--- src/rtl/stage1_if_if.sv ---
// Instruction-memory request/ack bus between the fetch stage (master) and memory (slave).
interface stage1_if_if;
  logic        req;
  logic [31:0] addr;
  logic        ack;
  logic [31:0] rdata;

  modport master (output req, addr, input  ack, rdata);
  modport slave  (input  req, addr, output ack, rdata);
endinterface

--- src/rtl/stage1_if.sv ---
// MIPS IF stage: one-outstanding imem fetch, small fetch buffer, registered inst/pc4 to ID.
module stage1_if #(
  parameter logic [31:0] RESET_PC   = 32'h0000_0000,
  parameter int          FIFO_DEPTH = 2
) (
  input  logic               clk,
  input  logic               rst_n,
  input  logic               stall,
  input  logic               branch_taken,
  input  logic [31:0]        branch_target,
  stage1_if_if.master        imem,
  output logic [31:0]        inst,
  output logic [31:0]        pc4_out,
  output logic               valid_out
);
  localparam int PW = $clog2(FIFO_DEPTH);
  localparam int CW = PW + 1;

  typedef struct packed {
    logic [31:0] word;
    logic [31:0] pc4;
  } fetch_ent_t;

  typedef enum logic [1:0] {IDLE, FETCH, FULL, DRAIN} state_t;

  state_t         state, state_nxt;
  logic [31:0]    fetch_pc, fetch_pc_nxt;
  logic [31:0]    pend_pc, pend_pc_nxt;
  logic [31:0]    tgt;
  fetch_ent_t     fifo [FIFO_DEPTH];
  fetch_ent_t     head;
  logic [PW-1:0]  wr_ptr, rd_ptr;
  logic [CW-1:0]  count, count_nxt;
  logic           push, pop;
  logic           unused_tgt_lsb;

  assign tgt            = {branch_target[31:2], 2'b00};
  assign unused_tgt_lsb = ^branch_target[1:0];

  assign imem.req  = (state == FETCH) || (state == DRAIN);
  assign imem.addr = fetch_pc;

  assign push      = (state == FETCH) && imem.ack && !branch_taken;
  assign pop       = !stall && !branch_taken && (count != '0);
  assign count_nxt = count + CW'(push) - CW'(pop);
  assign head      = fifo[rd_ptr];

  // A request is only left open while count_nxt leaves a free slot for its ack.
  always_comb begin
    state_nxt    = state;
    fetch_pc_nxt = fetch_pc;
    pend_pc_nxt  = pend_pc;
    case (state)
      IDLE: begin
        state_nxt = FETCH;
        if (branch_taken) fetch_pc_nxt = tgt;
      end
      FETCH: begin
        if (branch_taken) begin
          if (imem.ack) begin
            fetch_pc_nxt = tgt;
          end else begin
            pend_pc_nxt = tgt;
            state_nxt   = DRAIN;
          end
        end else if (imem.ack) begin
          fetch_pc_nxt = fetch_pc + 32'd4;
          state_nxt    = (count_nxt < CW'(FIFO_DEPTH)) ? FETCH : FULL;
        end
      end
      FULL: begin
        if (branch_taken) begin
          fetch_pc_nxt = tgt;
          state_nxt    = FETCH;
        end else if (count_nxt < CW'(FIFO_DEPTH)) begin
          state_nxt = FETCH;
        end
      end
      DRAIN: begin
        // imem_addr must stay on the squashed address until its ack lands.
        if (branch_taken) pend_pc_nxt = tgt;
        if (imem.ack) begin
          fetch_pc_nxt = branch_taken ? tgt : pend_pc;
          state_nxt    = FETCH;
        end
      end
      default: state_nxt = IDLE;
    endcase
  end

  always_ff @(posedge clk or negedge rst_n) begin
    if (!rst_n) begin
      state    <= IDLE;
      fetch_pc <= RESET_PC;
      pend_pc  <= RESET_PC;
    end else begin
      state    <= state_nxt;
      fetch_pc <= fetch_pc_nxt;
      pend_pc  <= pend_pc_nxt;
    end
  end

  always_ff @(posedge clk or negedge rst_n) begin
    if (!rst_n) begin
      wr_ptr <= '0;
      rd_ptr <= '0;
      count  <= '0;
    end else if (branch_taken) begin
      wr_ptr <= '0;
      rd_ptr <= '0;
      count  <= '0;
    end else begin
      if (push) wr_ptr <= wr_ptr + 1'b1;
      if (pop)  rd_ptr <= rd_ptr + 1'b1;
      count <= count_nxt;
    end
  end

  always_ff @(posedge clk) begin
    if (push) fifo[wr_ptr] <= '{word: imem.rdata, pc4: fetch_pc + 32'd4};
  end

  always_ff @(posedge clk or negedge rst_n) begin
    if (!rst_n) begin
      inst      <= '0;
      pc4_out   <= '0;
      valid_out <= 1'b0;
    end else if (branch_taken) begin
      inst      <= '0;
      valid_out <= 1'b0;
    end else if (!stall) begin
      if (count != '0) begin
        inst      <= head.word;
        pc4_out   <= head.pc4;
        valid_out <= 1'b1;
      end else begin
        inst      <= '0;
        valid_out <= 1'b0;
      end
    end
  end
endmodule

--- src/flat_wrapper.sv ---
// flat-port wrapper written by rule: the top's interface ports become plain ports
module stage1_if_flat 
#(
  parameter logic [31:0] RESET_PC   = 32'h0000_0000,
  parameter int          FIFO_DEPTH = 2
)
  (clk, rst_n, stall, branch_taken, branch_target, inst, pc4_out, valid_out, imem_req, imem_addr, imem_ack, imem_rdata);
  stage1_if_if imem_i ();
  input  logic clk;
  input  logic rst_n;
  input  logic stall;
  input  logic branch_taken;
  input  logic [31:0] branch_target;
  output logic [31:0] inst;
  output logic [31:0] pc4_out;
  output logic valid_out;
  output wire logic [$bits(imem_i.req)-1:0] imem_req;
  output wire logic [$bits(imem_i.addr)-1:0] imem_addr;
  input wire logic [$bits(imem_i.ack)-1:0] imem_ack;
  input wire logic [$bits(imem_i.rdata)-1:0] imem_rdata;
  assign imem_req = imem_i.req;
  assign imem_addr = imem_i.addr;
  assign imem_i.ack = imem_ack;
  assign imem_i.rdata = imem_rdata;
  stage1_if #(.RESET_PC(RESET_PC), .FIFO_DEPTH(FIFO_DEPTH)) u_core (.clk(clk), .rst_n(rst_n), .stall(stall), .branch_taken(branch_taken), .branch_target(branch_target), .imem(imem_i), .inst(inst), .pc4_out(pc4_out), .valid_out(valid_out));
endmodule
--- config.mk ---
export PLATFORM = asap7
export DESIGN_NAME = stage1_if_flat
export DESIGN_NICKNAME = d
export VERILOG_FILES = /design/src/rtl/stage1_if_if.sv /design/src/rtl/stage1_if.sv /design/src/flat_wrapper.sv
export SDC_FILE = /design/constraint.sdc
export NUM_CORES = 1
export LEC_CHECK = 0
export ABC_AREA = 0
export BUFFER_PORTS_ARGS = -buffer_cell BUFx2_ASAP7_75t_R
export CAP_MARGIN = 30
export CORE_MARGIN = 3
export CORE_UTILIZATION = 50
export CORNER = BC
export CTS_CLUSTER_SIZE = 28
export DETAILED_ROUTE_END_ITERATION = 16
export PLACE_DENSITY_LB_ADDON = 0.3
export SLEW_MARGIN = 10
export SYNTH_ARGS = -nofsm -noshare
export SYNTH_HDL_FRONTEND = slang
export SYNTH_SLANG_ARGS = --single-unit
export TNS_END_PERCENT = 1
--- constraint.sdc ---
# times in ps, capacitances in fF
create_clock -name clk -period 245 [get_ports clk]
set_clock_uncertainty 20 [all_clocks]
set_input_delay 0 -clock clk [delete_from_list [all_inputs] [get_ports clk]]
set_output_delay 0 -clock clk [all_outputs]
set_load 5 [all_outputs]
After elaboration in Yosys (flattened, before gate mapping)
Memory sizes are Yosys's and may differ from the RTL's.
Cells that the tools add are included.

storage, ports and cells
  register bits after elaboration = 135
  RAM bits = 128
  input bits = 69
  output and inout port bits = 98
  word-level logic and storage cells = 78
  memories kept = 1

operators by class
  add/subtract/negate cells = 5
  $lt $le $gt $ge = 1
  equality and inequality tests = 12
  mux-type cells = 31
  bitwise operators = 2
  reductions and logical operators = 17

memories
  memory       words  bits a word  rd ports  clocked after Yosys merged registers in  wr ports  RTL line         RTL
  u_core.fifo  2      64           1         0                                        1         stage1_if.sv:30  fetch_ent_t fifo [FIFO_DEPTH];

operator list
  kind                                                                      count
  32-bit 2-to-1 mux                                                         11
  32-bit one-hot mux with 3 select lines                                    1
  32-bit one-hot mux with 2 select lines                                    1
  32-bit by 3-bit adder with 32-bit output (second input constant)          1
  2-bit 2-to-1 mux                                                          8
  1-bit 2-to-1 mux                                                          9
  3-bit AND reduction                                                       3
  2-bit inequality test (second input constant)                             4
  2-bit one-hot mux with 4 select lines                                     1
  2-bit nonzero test                                                        4
  3-bit inequality test (second input constant)                             2
  2-bit equality test (second input constant)                               2
  1-bit logical AND                                                         4
  2-bit by 1-bit inequality test with 1-bit output (second input constant)  2
  4-bit AND reduction                                                       1
  3-bit by 2-bit inequality test with 1-bit output (second input constant)  1
  1-bit adder (second input constant)                                       2
  2-bit by 1-bit adder with 2-bit output                                    1
  2-bit by 1-bit equality test with 1-bit output (second input constant)    1
  1-bit zero test                                                           2
  2-bit zero test                                                           1
  2-bit less-than comparator (second input constant)                        1
  1-bit NOT                                                                 2
  2-bit OR reduction                                                        1
  2 further kinds                                                           2

Depth between registers and ports, before layout
Gate-level depths: netlist (run 1).

  word-level depth = 10
  mapped depth = 7
  gate-level depth less buffers = 5

Worst setup path before layout (run 1)
Ideal clock, no wire load.

  kind = register -> register
  start = reg u_core.fetch_pc[2] (netlist: u_core.imem.addr[2])
  end = reg u_core.fetch_pc[29] (netlist: u_core.imem.addr[29])
  library setup time = 15.7 ps
  arrival time = 211.6 ps
  slack = -2.2 ps
  cell stages (with the launch flop) = 7
  path buffers = 1
  cell sequence = DFFASRHQNx1 -> OR4x1 -> OR3x2 -> BUFx3 -> OR3x1 -> OA211x2 -> OAI22x1

between the ends
  cells in the longest elaborated chain, start to end = 4

RTL lines
  what                                      RTL line         RTL
  start, declared                           stage1_if.sv:27  logic [31:0] fetch_pc, fetch_pc_nxt;
  start signal, assigned                    stage1_if.sv:98  fetch_pc <= fetch_pc_nxt;
  32-bit by 3-bit adder with 32-bit output  stage1_if.sv:67  fetch_pc_nxt = fetch_pc + 32'd4;
  32-bit 2-to-1 mux                         stage1_if.sv:66  end else if (imem.ack) begin
  32-bit 2-to-1 mux                         stage1_if.sv:59  if (branch_taken) begin
  32-bit one-hot mux with 3 select lines    stage1_if.sv:53  case (state)

Every way passes these cells. The select of a mux whose other input is x is not followed.
A chain may end at the register's enable or synchronous reset.

Final worst setup path (run 1)
  start = reg u_core.fetch_pc[10] (netlist: u_core.imem.addr[10])
  end = reg u_core.fetch_pc[20] (netlist: u_core.imem.addr[20])

The elaborated chain is that of the path after synthesis.

==> results of run 1 <==
-- layer usage --
| metal | vias up | track usage [%] | share of wire (%) |
|---|---|---|---|
| M3 | 1138 | 17.3 | 50 |
| M4 | 158 | 2.52 | 12 |
| M5 | 0 | 2.02 | 4.2 |
| M2 | 8337 | 19.5 | 34 |
| M7 | - | 0 | 0 |
| M1 | 5870 | - | - |
| M6 | 0 | 0 | 0 |
-- metrics by stage --
stage / utilization (%) / setup TNS (ps) / worst slack [ps] / hold slack (ps) / power [W]
2_1_floorplan: - / -0.661 / -0.661 / -36.9 / 0.00395
3_3_place_gp: 57.4 / 0 / 9.49 / -7.64 / 0.00434
3_5_place_dp: 57.4 / 0 / 7.87 / -6.76 / 0.00436
4_1_cts: 66.7 / 0 / 3.31 / -62.0 / 0.00577
5_1_grt: 70.9 / -0.415 / -0.415 / -0.144 / 0.00607
6_report: 70.9 / 0 / 4.86 / 1.89 / 0.00589
-- power by group through the flow --
stage | logic, W | registers, W | clock network [W]
finish | 0.00217 | 0.00246 | 0.00126
detailed placement | 0.00188 | 0.00249 | 0
global placement | 0.00186 | 0.00248 | 0
floorplan | 0.00148 | 0.00247 | 0
CTS | 0.00206 | 0.00245 | 0.00126
global route | 0.00227 | 0.00248 | 0.00133
-- area by class of cell --
class                      count  area (um^2)
fill                        1566          103
sequential                   263         88.5
multi-input combinational    789         79.0
timing repair buffer         784         59.3
clock buffer                  52         6.93
inverter                     146         6.39
tie                          135         5.90
tap                          138         4.02
clock inverter                 4        0.233
-- final timing paths --
path | startpoint | to | slack [ps]
worst max-delay path | u_core.imem.addr[10] | u_core.imem.addr[20] | 5
worst min-delay path | rst_n | u_core.inst[20] | 2
worst max register to register | u_core.imem.addr[10] | u_core.imem.addr[20] | 5
worst min register to register | u_core.fifo[1][22] | u_core.fifo[1][22] | 16
max in group asynchronous | rst_n | u_core.pc4_out[22] | 150
min in group clk | imem_rdata[1] | u_core.fifo[1][33] | 4
-- state kept, by name (all words and copies together), names as in the netlist --
name and cells:
u_core.count 2, u_core.fifo 128, u_core.imem.addr 32, u_core.inst 32
u_core.pc4_out 32, u_core.pend_pc 32, u_core.rd_ptr 1, u_core.state 2
u_core.valid_out 1, u_core.wr_ptr 1
-- worst reg2reg max path, stage delays in order (launching register included) --
cell         delay (ps)
DFFASRHQNx1          44
OR4x1                37
OR3x2                33
BUFx3                20
OR3x1                27
NAND2x1              11
AO221x1              20
BUFx2                14
-- cell usage in the layout (no fill, tap or decap), drive strengths merged --
cell type	n
BUF	836
AO21	216
INV	150
DFFASRHQN	135
TIEHI	135
DFFHQN	128
NOR2	121
NAND2	96
AND2	73
OAI22	43
OA211	41
OA21	41
OR3	30
XNOR2	20
OR4	18
OR2	13
OAI21	11
AOI22	8
AOI21	8
AND3	7
OR5	6
AO221	6
OA22	6
AO22	5
NOR3	4
AO31	4
AO32	3
NAND3	2
OA222	2
AO211	1
XOR2	1
AO222	1
AO33	1
AOI211	1
-- logic make-up (layout without fill, tap and decap cells) --
| family | after synthesis | count (layout) |
|---|---|---|
| AOI/OAI and AO/OA | 398 | 398 |
| other | 1 | 135 |
| buffers and inverters | 236 | 986 |
| xor gates and xnor gates | 21 | 21 |
| DFF | 263 | 263 |
| and+or+nand+nor | 369 | 370 |
-- repair_timing --
action / in CTS / in global routing
gates resized for setup: 0 / 0
hold buffers: 352 / 199
setup endpoints to repair: 0 / 8
hold endpoints to repair: 395 / 168
setup buffers: 0 / 3
==> flow_metrics.env, run 1 <==
export IMPL_outcome="completed"
export IMPL_max_stage_delay_ps=44
export IMPL_grt_overflow=0
export IMPL_critical_path_arrival_ps=280
export IMPL_synth_comb_area_leader="compound AO/OA/AOI/OAI gates"
export IMPL_fin_cells=2311
export IMPL_synthArstFlopShare_pct=51.3
export IMPL_num_rows=69
export IMPL_n_antenna_cell=0
export IMPL_synth_top_area_share_pct=28.4
export IMPL_leakagePower_nw=135
export IMPL_pwr_share_clk_pct=21.5
export IMPL_path_clk_slew_ps=13
export IMPL_cts_buffer_depth=3
export IMPL_dieArea_um2=625
export IMPL_relSlewSlack_pct=63.5
export IMPL_io_buffers=164
export IMPL_critPathSlowestCell="DFFASRHQNx1"
export IMPL_syn_area_um2=181
export IMPL_dp_hpwl_um=3020
export IMPL_dr_pass1_iters=6
export IMPL_rr_worst_depth=7
export IMPL_swShare_pct=32.8
export IMPL_synth_fa_ha_area_share_pct=0
export IMPL_placed_area_um2=203
export IMPL_grt_pass1_vias=12900
export IMPL_pwr_share_seq_pct=41.7
export IMPL_yosysMostFrequentCell="AO21x1"
export IMPL_tightest_slew_ps=117
export IMPL_root_buffer="BUFx4"
export IMPL_syn_inst=1288
export IMPL_cts_tree="done"
export IMPL_ir_drop_uv=6860
export IMPL_cp_num_cells=7
export IMPL_ys_seq_elements=263
export IMPL_worstPathCellList="OR4x1 > OR3x2 > BUFx3 > OR3x1 > NAND2x1 > AO221x1 > BUFx2"
export IMPL_htreeDepth=1
export IMPL_drc=0
export IMPL_gp_congestion=0.553
export IMPL_dp_cells=1700
export IMPL_drive_gt1_share_pct=48.2
export IMPL_yosys_area_share_simple_pct=18.4
export IMPL_cts_buffers=30
export IMPL_crit_buf_inv=2
export IMPL_wl_um=5070
export IMPL_track_usage_pct=8.51
export IMPL_synth_top_cells_by_area="DFFASRHQNx1 (28%), DFFHQNx1 (21%), AO21x1 (10%)"
export IMPL_ant_nets=0
export IMPL_maxCapViolations=0
export IMPL_fp_dieH_um=25
export IMPL_setup_violations_final=0
export IMPL_m4WireLength_um=610
export IMPL_nets=2218
export IMPL_m2_length_um=1710
export IMPL_critPathRequiredTime_ps=285
export IMPL_hp_class="primary input to asynchronous set/reset pin"
export IMPL_grt_max_degree=65
export IMPL_period_minus_slack_ps=240
export IMPL_critPathCaptureType="register"
export IMPL_p_int_w=0.00396
export IMPL_post_drt_wl_per_cell_um=2.19
export IMPL_power_frac_comb_pct=36.8
export IMPL_start_util_pct=51.1
export IMPL_synth_compound_area_share_pct=23.4
export IMPL_core_um2=353
export IMPL_synth_commonest_cells="AO21x1 (216), INVx1 (146), DFFASRHQNx1 (135)"
export IMPL_ios=167
export IMPL_critPathMaxFanout=5
export IMPL_drt_iter0_drc=226
export IMPL_chipWidth_um=25
export IMPL_clk_latency_ps=78
export IMPL_hold_viol_final=0
export IMPL_path_class="register to register"
export IMPL_cp_start_kind="register"
export IMPL_p_per_area_nw_per_um2=23500
export IMPL_m3WireLength_um=2540
export IMPL_period_share_pct=98.0
export IMPL_area_growth_pct=38.7
export IMPL_synth_avg_cell_area_um2=0.140
export IMPL_power_switching_w=0.00193
export IMPL_synthFlopType="DFFASRHQNx1"
export IMPL_crit_family="simple AND/OR/NAND/NOR gates"
export IMPL_seq_area_frac_synth_pct=49.0
export IMPL_synth_xor_area_share_pct=1.87
export IMPL_rsz0062_at_grt="true"
export IMPL_fin_area_um2=250
export IMPL_yosysWarnings=1
export IMPL_synth_largest_area_cell="DFFASRHQNx1"
export IMPL_vias=15500
export IMPL_ys_types=38
export IMPL_vias_per_cell=6.71
export IMPL_grt_pass1_wl_um=6960
export IMPL_slew_violations=0
export IMPL_cts_sinks=263
export IMPL_max_freq_ghz=4.16
(Power assumes the default switching activity.)
==> inputs of run 2 (changes only) <==
CORE_MARGIN = 1.2   (was 3)
HOLD_SLACK_MARGIN = 8.0   (was unset)
==> flow_metrics.env, run 2 (synthesized netlist as in run 1, its figures left out) <==
export IMPL_rsz0062_at_grt="true"
export IMPL_clk_latency_ps=78
export IMPL_p_int_w=0.00407
export IMPL_setup_slack_ps=-1.10
export IMPL_num_rows=69
export IMPL_power_switching_w=0.00195
export IMPL_slew_violations=0
export IMPL_max_freq_ghz=4.06
export IMPL_cts_tree="done"
export IMPL_violations="negative setup slack"
export IMPL_pwr_share_clk_pct=23.2
export IMPL_path_class="register to register"
export IMPL_drt_iter0_drc=361
export IMPL_ant_nets=0
export IMPL_ios=167
export IMPL_min_to="u_core.inst[29]"
export IMPL_htreeDepth=1
export IMPL_whs_ps=12.5
export IMPL_swShare_pct=32.4
export IMPL_fp_dieH_um=21.4
export IMPL_critPathCaptureType="register"
export IMPL_grt_pass1_wl_um=6710
export IMPL_path_clk_slew_ps=13
export IMPL_leakagePower_nw=136
export IMPL_largest_reg_flops=128
export IMPL_drive_gt1_share_pct=48.8
export IMPL_grt_max_degree=91
export IMPL_cts_sinks=263
export IMPL_area_growth_pct=39.8
export IMPL_drc=0
export IMPL_power_frac_comb_pct=36.0
export IMPL_dp_hpwl_um=2670
export IMPL_tightest_slew_ps=141
export IMPL_dr_pass1_iters=4
export IMPL_cts_buffer_depth=3
export IMPL_track_usage_pct=11.1
export IMPL_root_buffer="BUFx4"
export IMPL_vias=15800
export IMPL_rr_worst_depth=6
export IMPL_p_per_area_nw_per_um2=23900
export IMPL_io_buffers=164
export IMPL_critPathRequiredTime_ps=287
export IMPL_gp_congestion=0.571
export IMPL_critical_path_arrival_ps=288
export IMPL_layout_common_cells="BUFx2 (749), AO21x1 (214), INVx1 (146)"
export IMPL_chipWidth_um=21.4
export IMPL_nets=2231
export IMPL_hold_path_startpoint="stall"
export IMPL_setup_violations_final=4
export IMPL_vias_per_cell=6.78
export IMPL_r2r_slack_ps=-1
export IMPL_final_common_cell="BUFx2"
export IMPL_n_antenna_cell=0
export IMPL_outcome="finished, violations left"
export IMPL_wl_um=4940
export IMPL_cts_setup_buffers=0
export IMPL_grt_overflow=0
export IMPL_hold_viol_final=0
export IMPL_whs_path_depth=9
export IMPL_period_minus_slack_ps=246
export IMPL_critPathMaxFanout=11
export IMPL_hp_class="primary input to register"
export IMPL_maxCapViolations=0
export IMPL_dieArea_um2=458
export IMPL_r2r_end="u_core.imem.addr[29]"
export IMPL_pwr_share_seq_pct=40.8
export IMPL_r2r_start="u_core.imem.addr[11]"
export IMPL_period_share_pct=100
export IMPL_ir_drop_uv=7350
export IMPL_post_drt_wl_per_cell_um=2.13
export IMPL_core_um2=353
export IMPL_fin_total_pwr_w=0.00603
export IMPL_cts_buffers=31
export IMPL_grt_pass1_vias=13100
export IMPL_relSlewSlack_pct=55.8
export IMPL_start_util_pct=51.1
export IMPL_fin_util_pct=71.5
export IMPL_cp_start_kind="register"
export IMPL_top_register="u_core.fifo"
[run 2: cell count changes in the layout (fill, tap and decap cells not counted), moves of 2 or more]
cell,change
BUFx4f,+3
BUFx12,+3
BUFx8,+2
BUFx3,-14
BUFx2,+21
BUFx6f,+2
INVx1,-2
[run 2: worst max path at each step]
stage / from / end / slack [ps] / cells past startpoint
2_1_floorplan: u_core.imem.addr[2] / u_core.imem.addr[29] / -0.7 / 6
3_3_place_gp: u_core.imem.addr[11] / u_core.fifo[1][24] / 7 / 6
3_5_place_dp: u_core.imem.addr[11] / u_core.fifo[0][24] / 5 / 6
4_1_cts: u_core.imem.addr[11] / u_core.imem.addr[29] / 1 / 6
5_1_grt: u_core.imem.addr[11] / u_core.imem.addr[29] / -3 / 6
6_report: u_core.imem.addr[11] / u_core.imem.addr[29] / -1 / 6
[run 2: final cells by class]
| type | count | area, um^2 |
|---|---|---|
| fillers | 1498 | 101 |
| flip-flops and latches | 263 | 88.5 |
| multi-input cells | 788 | 79.0 |
| repair buffers | 797 | 60.2 |
| clock buffers | 55 | 7.89 |
| inverters | 146 | 6.39 |
| tie cells | 135 | 5.90 |
| well taps | 138 | 4.02 |
| clock inverters | 3 | 0.467 |
[run 2: per-stage QoR]
| step | std cells | TNS, ps | area, um^2 | setup WS, ps |
|---|---|---|---|---|
| 3_5_place_dp | 1694 | 0 | 202 | 5.42 |
| 4_1_cts | 2106 | 0 | 236 | 1.33 |
| 5_1_grt | 2325 | -10.6 | 252 | -2.92 |
| 3_3_place_gp | 1694 | 0 | 202 | 7.27 |
| 2_1_floorplan | 1422 | -0.661 | 186 | -0.661 |
| 6_report | 2325 | -2.93 | 252 | -1.10 |
[run 2: power groups by stage]
stage | clock, W | sequential (W) | combinational, W
2_1_floorplan | 0 | 0.00247 | 0.00148
3_3_place_gp | 0 | 0.00248 | 0.00185
3_5_place_dp | 0 | 0.00248 | 0.00186
4_1_cts | 0.00140 | 0.00245 | 0.00205
5_1_grt | 0.00145 | 0.00248 | 0.00226
6_report | 0.00140 | 0.00246 | 0.00217
[run 2: worst max-delay path, cell delays in order (launching register included)]
cell and delay, ps:
DFFASRHQNx1 44, OR4x1 35, OR3x2 40, BUFx6f 22, OR3x2 30, OA211x2 25, OAI22x1 10
[run 2: metal layers]
layer  track usage, %  wire [um]  vias to the layer above
M6                  0          0                        0
M7                  0          0                        -
M2               26.6       1640                     8412
M3               22.5       2520                     1269
M1                  -          -                     5895
M5               2.60        189                        0
M4               2.24        593                      183
[run 2: what timing repair did]
item / 4_1_cts / 5_1_grt
hold endpoints to repair: 398 / 186
resized for setup: 0 / 2
hold buffers: 354 / 219
setup endpoints to repair: 0 / 11
==> inputs of run 3 (changes only) <==
CTS_BUF_LIST = BUFx8_ASAP7_75t_R BUFx16f_ASAP7_75t_R   (was unset)
==> flow_metrics.env, run 3 (synthesized netlist as in run 1, its figures left out) <==
export IMPL_fp_dieH_um=21.4
export IMPL_layout_common_cells="BUFx2 (670), AO21x1 (215), INVx1 (160)"
export IMPL_wl_um=4720
export IMPL_root_buffer="BUFx8"
export IMPL_grt_overflow=0
export IMPL_cts_sinks=263
export IMPL_leakagePower_nw=133
export IMPL_fillers=1581
export IMPL_p_per_area_nw_per_um2=23900
export IMPL_setup_slack_ps=-3.89
export IMPL_fin_util_pct=70.0
export IMPL_io_buffers=164
export IMPL_regArea_um2=88.5
export IMPL_period_minus_slack_ps=249
export IMPL_core_um2=353
export IMPL_slew_violations=0
export IMPL_path_class="register to register"
export IMPL_critPathCaptureType="register"
export IMPL_max_freq_ghz=4.02
export IMPL_grt_pass1_vias=13100
export IMPL_ir_drop_uv=6530
export IMPL_relSlewSlack_pct=52.9
export IMPL_dp_hpwl_um=2670
export IMPL_fin_total_pwr_w=0.00591
export IMPL_ant_nets=0
export IMPL_cts_buffers=31
export IMPL_cts_tree="done"
export IMPL_critPathSlowestCell="DFFASRHQNx1"
export IMPL_ios=167
export IMPL_path_clk_slew_ps=12
export IMPL_top_layer="M5"
export IMPL_cp_common_cell="NOR2x1"
export IMPL_whs_ps=10.4
export IMPL_largest_reg_flops=128
export IMPL_num_rows=69
export IMPL_track_usage_pct=11.0
export IMPL_period_share_pct=102
export IMPL_top_register="u_core.fifo"
export IMPL_drt_iter0_drc=369
export IMPL_critPathRequiredTime_ps=282
export IMPL_start_util_pct=51.1
export IMPL_maxCapViolations=0
export IMPL_dr_pass1_iters=4
export IMPL_drive_gt1_share_pct=46.5
export IMPL_dieArea_um2=458
export IMPL_pre_cts_ws_ps=5.42
export IMPL_m4WireLength_um=560
export IMPL_critPathMaxFanout=51
export IMPL_post_drt_wl_per_cell_um=2.09
export IMPL_worstPathCellList="NOR2x1 > AND3x2 > BUFx6f > NOR2x1 > AO21x1 > BUFx2"
export IMPL_final_common_cell="BUFx2"
export IMPL_hold_viol_final=0
export IMPL_outcome="finished, violations left"
export IMPL_violations="negative setup slack"
export IMPL_cp_start_kind="register"
export IMPL_vias=15300
export IMPL_area_growth_pct=37.0
export IMPL_setup_violations_final=5
export IMPL_htreeDepth=1
export IMPL_m3WireLength_um=2390
export IMPL_gp_congestion=0.571
export IMPL_fin_tns_setup_ps=-12.2
export IMPL_hp_class="primary input to register"
export IMPL_post_cts_resized=0
export IMPL_drc=0
export IMPL_m2_length_um=1610
export IMPL_critical_path_arrival_ps=286
export IMPL_grt_max_degree=91
export IMPL_cts_buffer_depth=3
export IMPL_grt_pass1_wl_um=6690
export IMPL_n_antenna_cell=0
export IMPL_max_stage_delay_ps=56
export IMPL_multiInputGateArea_um2=78.9
export IMPL_chipWidth_um=21.4
export IMPL_tightest_slew_ps=151
export IMPL_clk_latency_ps=67
export IMPL_vias_per_cell=6.76
export IMPL_nets=2168
==> run 3: cell types whose count changed in the layout (fill, tap and decap cells not counted), sizes merged <==
| cell | delta |
|---|---|
| INV | +17 |
| BUF | -80 |
==> run 3: final cells by class <==
| type | instances | share of cell area (%) |
|---|---|---|
| multi-input combinational | 788 | 31.9 |
| tap | 138 | 1.63 |
| timing repair buffer | 734 | 22.5 |
| tie | 135 | 2.39 |
| clock buffer | 38 | 2.69 |
| sequential | 263 | 35.8 |
| inverter | 146 | 2.58 |
| clock inverter | 20 | 0.507 |
==> run 3: worst paths after layout <==
| path | startpoint | to | slack [ps] | cells after the start |
|---|---|---|---|---|
| hold reg to reg | u_core.fifo[1][22] | u_core.fifo[1][22] | 16 | 1 |
| hold / removal | branch_target[15] | u_core.imem.addr[15] | 10 | 8 |
| setup reg to reg | u_core.state[0] | u_core.fifo[0][37] | -4 | 6 |
| setup / recovery | u_core.state[0] | u_core.fifo[0][37] | -4 | 6 |
| min in group asynchronous | rst_n | u_core.pend_pc[16] | 18 | 9 |
| max in group asynchronous | rst_n | u_core.pc4_out[5] | 122 | 9 |
==> run 3: power breakdown <==
| part | switching [W] | leakage [nW] | internal (W) | total [W] |
|---|---|---|---|---|
| clock | 0.000601 | 6.30 | 0.000721 | 0.00132 |
| combinational | 0.00106 | 92.2 | 0.00108 | 0.00214 |
| sequential | 0.000276 | 34.7 | 0.00218 | 0.00246 |
==> run 3: timing repair <==
action / in CTS / in global routing
hold buffers: 352 / 155
endpoints found under the setup margin: 0 / 6
endpoints found under the hold margin: 378 / 132
setup buffers: 0 / 3
==> run 3: worst max-delay path, delay by kind of cell (launching register included) <==
kind / cells / cell delay, ps
AO/OA/AOI/OAI: 1 / 19
buffers and inverters: 2 / 39
flip-flops: 1 / 56
AND/OR/NAND/NOR: 3 / 75
==> run 3: layer usage <==
metal / vias up / track usage, %
M4: 163 / 2.23
M5: 0 / 2.64
M1: 5769 / -
M3: 1171 / 22.4
M7: - / 0
M2: 8197 / 26.5
M6: 0 / 0
==> run 3: through the flow <==
| stage | area (um^2) | std cells |
|---|---|---|
| after global placement | 202 | 1694 |
| final | 247 | 2262 |
| after floorplan | 186 | 1422 |
| after detailed placement | 202 | 1694 |
| after CTS | 236 | 2104 |
| after global routing | 247 | 2262 |
